$ cat src/rtl/lif_neuron.sv
// lif_neuron -- leaky integrate-and-fire neuron fed by the mac block.
//
// Each accepted weighted sum is one time step. On that step the membrane
// potential leaks by vmem >> LEAK_SHIFT, the sum is added with saturation,
// and the neuron fires (one-cycle spike, potential cleared) when the result
// reaches thresh.
//
// Optional feature macro: LIF_REFRACTORY_EN
//   defined   -> after a spike the neuron spends REFRAC_CYCLES cycles in a
//                refractory state with in_ready low (back-pressures mac).
//   undefined -> no refractory state; refrac is tied low and REFRAC_CYCLES
//                is ignored.
//
// Ports
//   clk          rising-edge clock
//   rst          synchronous, active-high reset
//   sum_valid    sum is valid this cycle
//   sum          weighted spike sum from mac (unsigned, zero-extended)
//   thresh       firing threshold, compared on every transfer (not latched)
//   in_ready     neuron accepts sum this cycle (combinational)
//   spike        one-cycle output spike
//   vmem         registered membrane potential
//   refrac       neuron is refractory
//   spike_count  spikes since reset, wraps at 2^16
module lif_neuron #(
   parameter int SUM_W         = 21,
   parameter int VMEM_W        = 24,
   parameter int LEAK_SHIFT    = 3,
   parameter int REFRAC_CYCLES = 4
) (
   input  logic              clk,
   input  logic              rst,
   input  logic              sum_valid,
   input  logic [SUM_W-1:0]  sum,
   input  logic [VMEM_W-1:0] thresh,
   output logic              in_ready,
   output logic              spike,
   output logic [VMEM_W-1:0] vmem,
   output logic              refrac,
   output logic [15:0]       spike_count
);

   logic [VMEM_W-1:0] vmem_r;
   logic [VMEM_W-1:0] leak_s;
   logic [VMEM_W:0]   v_wide_s;
   logic [VMEM_W-1:0] v_next_s;
   logic              spike_r;
   logic [15:0]       count_r;
   logic              integ_s;
   logic              transfer_s;
   logic              fire_s;

   // Leak, add and saturate; one extra bit catches the overflow.
   always_comb begin
      leak_s   = vmem_r >> LEAK_SHIFT;
      v_wide_s = {1'b0, vmem_r} - {1'b0, leak_s}
               + {{(VMEM_W + 1 - SUM_W){1'b0}}, sum};
      if (v_wide_s[VMEM_W]) begin
         v_next_s = {VMEM_W{1'b1}};
      end else begin
         v_next_s = v_wide_s[VMEM_W-1:0];
      end
   end

   assign in_ready   = integ_s && !rst;
   assign transfer_s = sum_valid && in_ready;
   assign fire_s     = transfer_s && (v_next_s >= thresh);

   // Membrane potential, spike pulse and spike counter.
   // The refractory state is only entered on a firing edge, which clears
   // vmem, and no transfer happens there, so vmem stays 0 throughout it.
   always_ff @(posedge clk) begin
      if (rst) begin
         vmem_r  <= {VMEM_W{1'b0}};
         spike_r <= 1'b0;
         count_r <= 16'd0;
      end else begin
         spike_r <= fire_s;
         if (fire_s) begin
            vmem_r  <= {VMEM_W{1'b0}};
            count_r <= count_r + 16'd1;
         end else if (transfer_s) begin
            vmem_r  <= v_next_s;
         end else begin
            vmem_r  <= vmem_r;
         end
      end
   end

`ifdef LIF_REFRACTORY_EN
   localparam int CNT_W = $clog2(REFRAC_CYCLES + 1);

   typedef enum logic [0:0] {
      ST_INTEG  = 1'b0,
      ST_REFRAC = 1'b1
   } state_t;

   state_t           state_r;
   state_t           state_s;
   logic [CNT_W-1:0] cnt_r;
   logic [CNT_W-1:0] cnt_s;
   logic             refrac_r;

   // State register, refractory counter and registered refrac flag.
   always_ff @(posedge clk) begin
      if (rst) begin
         state_r  <= ST_INTEG;
         cnt_r    <= {CNT_W{1'b0}};
         refrac_r <= 1'b0;
      end else begin
         state_r  <= state_s;
         cnt_r    <= cnt_s;
         refrac_r <= (state_s == ST_REFRAC);
      end
   end

   // Next state: a count of 1 means this is the last refractory cycle.
   always_comb begin
      state_s = state_r;
      cnt_s   = cnt_r;
      case (state_r)
         ST_INTEG: begin
            if (fire_s) begin
               state_s = ST_REFRAC;
               cnt_s   = CNT_W'(REFRAC_CYCLES);
            end else begin
               state_s = ST_INTEG;
            end
         end
         ST_REFRAC: begin
            cnt_s = cnt_r - CNT_W'(1);
            if (cnt_r == CNT_W'(1)) begin
               state_s = ST_INTEG;
            end else begin
               state_s = ST_REFRAC;
            end
         end
         default: begin
            state_s = ST_INTEG;
            cnt_s   = {CNT_W{1'b0}};
         end
      endcase
   end

   // Output decode: inputs are accepted only while integrating.
   always_comb begin
      integ_s = 1'b0;
      case (state_r)
         ST_INTEG:  integ_s = 1'b1;
         ST_REFRAC: integ_s = 1'b0;
         default:   integ_s = 1'b0;
      endcase
   end

   assign refrac = refrac_r;
`else
   assign integ_s = 1'b1;
   assign refrac  = 1'b0;
`endif

   assign vmem        = vmem_r;
   assign spike       = spike_r;
   assign spike_count = count_r;

endmodule

$ cat config.mk
export PLATFORM = ihp-sg13g2
export DESIGN_NAME = lif_neuron
export DESIGN_NICKNAME = d
export VERILOG_FILES = /design/src/rtl/lif_neuron.sv
export SDC_FILE = /design/constraint.sdc
export NUM_CORES = 1
export LEC_CHECK = 0
export BUFFER_PORTS_ARGS = -buffer_cell sg13g2_buf_4
export CAP_MARGIN = 40
export CORE_MARGIN = 25
export CORE_UTILIZATION = 65
export DETAILED_ROUTE_END_ITERATION = 12
export PLACE_DENSITY = 0.95
export REMOVE_ABC_BUFFERS = 1
export SLEW_MARGIN = 20
export SYNTH_ARGS = -nofsm -noshare
export SYNTH_HDL_FRONTEND = slang
export SYNTH_SLANG_ARGS = --single-unit
$ cat constraint.sdc
create_clock -name clk -period 8.83 [get_ports clk]
set_input_delay 1.766 -clock clk [delete_from_list [all_inputs] [get_ports clk]]
set_output_delay 1.766 -clock clk [all_outputs]
set_load 0.01 [all_outputs]
==> impl_metrics.sql <==
INSERT INTO impl_metrics (metric_group, metric, value, unit) VALUES
('timing', 'timing.final.max_slew_violations', '0', ''),
('detailed_routing', 'number_of_vias_after_detailed_routing', '6077', ''),
('die', 'floorplan.initialDensity', '66.3', '%'),
('detailed_routing', 'wirelength', '21.9', 'mm'),
('timing', 'timing_hold_violations_final', '0', ''),
('global_routing', 'global_route.usage.metal3', '13.0', '%'),
('clock_network', 'cts_inserted_buffers', '9', ''),
('die', 'die-width', '173', 'um'),
('timing', 'setup_violations', '0', ''),
('timing', 'fin_crit', '5270', 'ps'),
('timing', 'fanout_violations', '0', ''),
('logic_synthesis', 'biggest_area_consumer_among_synthesized_cells', 'sg13g2_dfrbpq_1', ''),
('timing', 'fin_crit_sh', '59.7', '%'),
('die', 'io_pins', '91', ''),
('timing', 'max_slew_margin', '82.0', '%'),
('hold_path', 'hold_class', 'flip-flop to flip-flop', ''),
('worst_setup_path', 'timing.critical_path.arrival', '5360', 'ps'),
('logic_synthesis', 'syn-mean-instance-area', '12.0', 'sq um'),
('timing', 'finalSetupTns', '0', 'ps'),
('logic_synthesis', 'synth_flop_cell', 'sg13g2_dfrbpq_1', ''),
('clock_network', 'tritoncts', 'built', ''),
('worst_setup_path', 'critical_path.startpoint_type', 'input pin', ''),
('clock_network', 'cts.clk_slew.worst_paths', '40', 'ps'),
('global_routing', 'grtUsagemetal2', '26.4', '%'),
('power_and_ir_drop', 'vdd_ir_drop_max', '4.01', 'mV'),
('global_routing', 'grt_busiest_layer', 'Metal2', ''),
('detailed_routing', 'route.antenna.remaining_nets', '0', ''),
('cells_and_area', 'layout.nets', '971', ''),
('die', 'die_height', '173', 'um'),
('detailed_routing', 'drt_pre_antenna_iters', '5', ''),
('timing', 'fmax', '0.190', 'GHz'),
('worst_setup_path', 'type_of_the_worst_setup_path', 'input pin to flip-flop', ''),
('detailed_routing', 'vias_per_cell', '6.55', ''),
('logic_synthesis', 'netlist_area', '0.00981', 'sq mm'),
('global_routing', 'maximum_number_of_pins_on_one_net_before_global_route_repair', '9', ''),
('clock_network', 'cts_post_setup_buffers_inserted', '0', ''),
('global_routing', 'grt.metal4_usage', '0.586', '%'),
('clock_network', 'clock_tree.htree_level_count', '3', ''),
('worst_setup_path', 'maximum_net_fanout_on_the_critical_path', '8', ''),
('timing', 'finalWorstSetupSlack', '3560', 'ps'),
('logic_synthesis', 'postSynthRegisterBits', '41', ''),
('die', 'floorplan.die_area', '0.0299', 'sq mm'),
('clock_network', 'cts-resized-gates', '0', ''),
('global_routing', 'grt_pass1_vias', '5619', ''),
('place', 'place_ws', '3460', 'ps'),
('cells_and_area', 'synthToLayoutAreaGrowth', '13.2', '%'),
('logic_synthesis', 'postSynthCellCount', '815', ''),
('clock_network', 'clk_buf_depth', '2', ''),
('global_routing', 'grt_pass1_wl', '35.3', 'mm'),
('clock_network', 'num_clock_sinks', '41', ''),
('logic_synthesis', 'yosysUniqueCellTypes', '39', ''),
('die', 'tap_cells', '0', ''),
('global_routing', 'antenna_found_initial', '0', ''),
('outcome', 'run_status', 'finished clean', ''),
('place', 'placement.io_buffers', '89', ''),
('worst_setup_path', 'timing.critical_path.required', '8920', 'ps'),
('timing', 'rsz0062_at_grt', 'no', ''),
('cells_and_area', 'ratio_of_cells_with_drive_above_1_in_the_final_layout', '12.1', '%'),
('logic_synthesis', 'synth_top_area_share', '20.5', '%'),
('global_routing', 'globalRouteOverflowTotal', '0', ''),
('detailed_routing', 'post-route-drc-count', '0', ''),
('power_and_ir_drop', 'cellLeakagePower', '303', 'nW'),
('logic_synthesis', 'synthTopCellsByArea', 'sg13g2_dfrbpq_1 (20%), sg13g2_xnor2_1 (8.6%), sg13g2_nor2_1 (7.1%)', ''),
('logic_synthesis', 'synth_sequential_area_ratio', '20.5', '%'),
('power_and_ir_drop', 'power_density', '158', 'mW/mm^2'),
('timing', 'skew', '6.00', 'ps'),
('place', 'gpl.final_weighted_congestion', '0.512', ''),
('cells_and_area', 'n_fill_cell', '687', ''),
('clock_network', 'clk-insertion-delay-late', '230', 'ps'),
('place', 'dp_hpwl', '18.2', 'mm'),
('clock_network', 'cts.root.buffer_cell', 'sg13g2_buf_4', ''),
('flow_run', 'max_cap_violations', '0', ''),
('clock_network', 'cts_hold_buffers', '0', ''),
('die', 'core_area', '0.0148', 'sq mm'),
('timing', 'tightestPinTransition', '450', 'ps'),
('die', 'core.rowCount', '32', ''),
('worst_setup_path', 'crit_path_end_kind', 'flip-flop', ''),
('cells_and_area', 'n_antenna_cell', '0', ''),
('detailed_routing', 'detail_route.iter0.violations', '556', ''),
('global_routing', 'groute.usage.overall', '9.59', '%'),
('logic_synthesis', 'ys.warnings.count', '1', ''),
('detailed_routing', 'detail_route.wl_per_cell', '23.6', 'um');
## Yosys cell counts, types with 2 or more instances
cell             count
sg13g2_and3_1        7
sg13g2_nor4_2        2
sg13g2_or2_1        20
sg13g2_xnor2_1      58
sg13g2_nor2_1       96
sg13g2_a221oi_1     25
sg13g2_or3_1         3
sg13g2_o21ai_1      63
sg13g2_buf_4         7
sg13g2_a21o_1       33
sg13g2_buf_1        41
sg13g2_buf_8         7
sg13g2_nand3_1      25
sg13g2_nor3_1       22
sg13g2_a21oi_1      57
sg13g2_nor4_1       10
sg13g2_nor2b_1      41
sg13g2_and4_1        2
sg13g2_nand2b_1     44
sg13g2_nand3b_1      8
sg13g2_inv_1        34
sg13g2_nand2_1      46
sg13g2_xor2_1       24
sg13g2_and2_1       24
sg13g2_buf_2        11
sg13g2_a21oi_2       7
sg13g2_nand4_1      14
sg13g2_dfrbpq_1     41
sg13g2_a22oi_1      22
sg13g2_mux2_1       12
## logic make-up (layout without fill, tap and decap cells)
kind of cell           after synthesis  after routing  synth area share [%]
other                                2             42                 0.148
AO/OA/AOI/OAI                      207            207                  22.5
XOR/XNOR                            82             82                  12.1
multiplexers                        13             13                  2.42
buffers and inverters              102            175                  9.19
AND/OR/NAND/NOR                    368            368                  33.1
flip-flops                          41             41                  20.5
## through the flow
stage	std cells	hold WS (ps)	power, mW	cell area [sq um]	util, %
4_1_cts	928	314	1.72	11100	75.0
6_report	928	313	1.75	11100	75.0
3_5_place_dp	912	304	1.63	10900	73.9
2_1_floorplan	788	305	1.31	9390	-
3_3_place_gp	912	305	1.57	10900	73.9
5_1_grt	928	331	1.89	11100	75.0
## layout by cell type, fill, tap and decap left out
| cell | synthesis | layout |
|---|---|---|
| sg13g2_o21ai_1 | 63 | 63 |
| sg13g2_dfrbpq_1 | 41 | 41 |
| sg13g2_or4_1 | 1 | 1 |
| sg13g2_and3_1 | 7 | 7 |
| sg13g2_or3_1 | 3 | 3 |
| sg13g2_buf_4 | 7 | 98 |
| sg13g2_nor2_1 | 96 | 96 |
| sg13g2_tielo | 1 | 1 |
| sg13g2_nand2_1 | 46 | 46 |
| sg13g2_a21oi_1 | 57 | 57 |
| sg13g2_tiehi | 1 | 41 |
| sg13g2_nand2b_1 | 44 | 44 |
| sg13g2_nand4_1 | 14 | 14 |
| sg13g2_nor3_2 | 1 | 1 |
| sg13g2_and4_1 | 2 | 2 |
| sg13g2_nand2b_2 | 1 | 1 |
| sg13g2_mux2_1 | 12 | 12 |
| sg13g2_xor2_1 | 24 | 24 |
| sg13g2_nand3_1 | 25 | 25 |
| sg13g2_nand2_2 | 1 | 1 |
| sg13g2_nand3b_1 | 8 | 8 |
| sg13g2_inv_1 | 34 | 41 |
| sg13g2_nor3_1 | 22 | 22 |
| sg13g2_a21o_1 | 33 | 33 |
| sg13g2_and2_1 | 24 | 24 |
| sg13g2_nor2b_1 | 41 | 41 |
| sg13g2_nor4_1 | 10 | 10 |
| sg13g2_xnor2_1 | 58 | 58 |
| sg13g2_a221oi_1 | 25 | 25 |
| sg13g2_inv_2 | 1 | 1 |
| sg13g2_nor4_2 | 2 | 2 |
| sg13g2_a22oi_1 | 22 | 22 |
| sg13g2_or2_1 | 20 | 20 |
| sg13g2_buf_1 | 41 | 35 |
| sg13g2_mux2_2 | 1 | 1 |
| sg13g2_a21oi_2 | 7 | 7 |
## final timing paths
check	start	end	slack [ps]	cells after the start
worst max-delay path	sum[0]	vmem[16]	3560	17
worst min-delay path	vmem[7]	vmem[7]	310	2
worst max register to register	vmem[5]	vmem[16]	4750	16
worst min register to register	vmem[7]	vmem[7]	310	2
## cell type report
type	instances	area [sq um]	area share, %
clock inverter	7	38.1	0.343
multi-input combinational	670	6890	62.0
inverter	35	192	1.73
timing repair buffer	124	1550	13.9
tie	42	305	2.74
clock buffer	9	131	1.18
sequential	41	2010	18.1
## flip-flops by register name, summed over array words and instances (netlist names)
| name | count |
|---|---|
| spike_count | 16 |
| vmem | 24 |
| spike | 1 |
## critical path: stages
cell and delay [ps]:
sg13g2_buf_4 70, sg13g2_nand2b_1 130, sg13g2_o21ai_1 130, sg13g2_a221oi_1 180, sg13g2_a221oi_1 330, sg13g2_a21oi_1 180, sg13g2_a221oi_1 410, sg13g2_nand3_1 390
sg13g2_a21oi_2 250, sg13g2_mux2_2 240, sg13g2_xor2_1 130, sg13g2_nor3_1 80, sg13g2_o21ai_1 340, sg13g2_nand3_1 250, sg13g2_buf_1 180, sg13g2_buf_1 170
sg13g2_nor3_1 140
## metal layers
| layer | wire length, um | vias to the layer above |
|---|---|---|
| Metal5 | 52 | - |
| Metal4 | 1820 | 7 |
| Metal3 | 8380 | 364 |
| Metal2 | 11700 | 2713 |
| Metal1 | - | 2993 |
## where the power goes
group / internal (mW) / switching (mW) / total, mW
sequential: 0.307 / 0.0437 / 0.351
clock: 0.0398 / 0.0440 / 0.0840
combinational: 0.528 / 0.787 / 1.31
total: 0.875 / 0.875 / 1.75
Power figures use the tool's default switching activity.
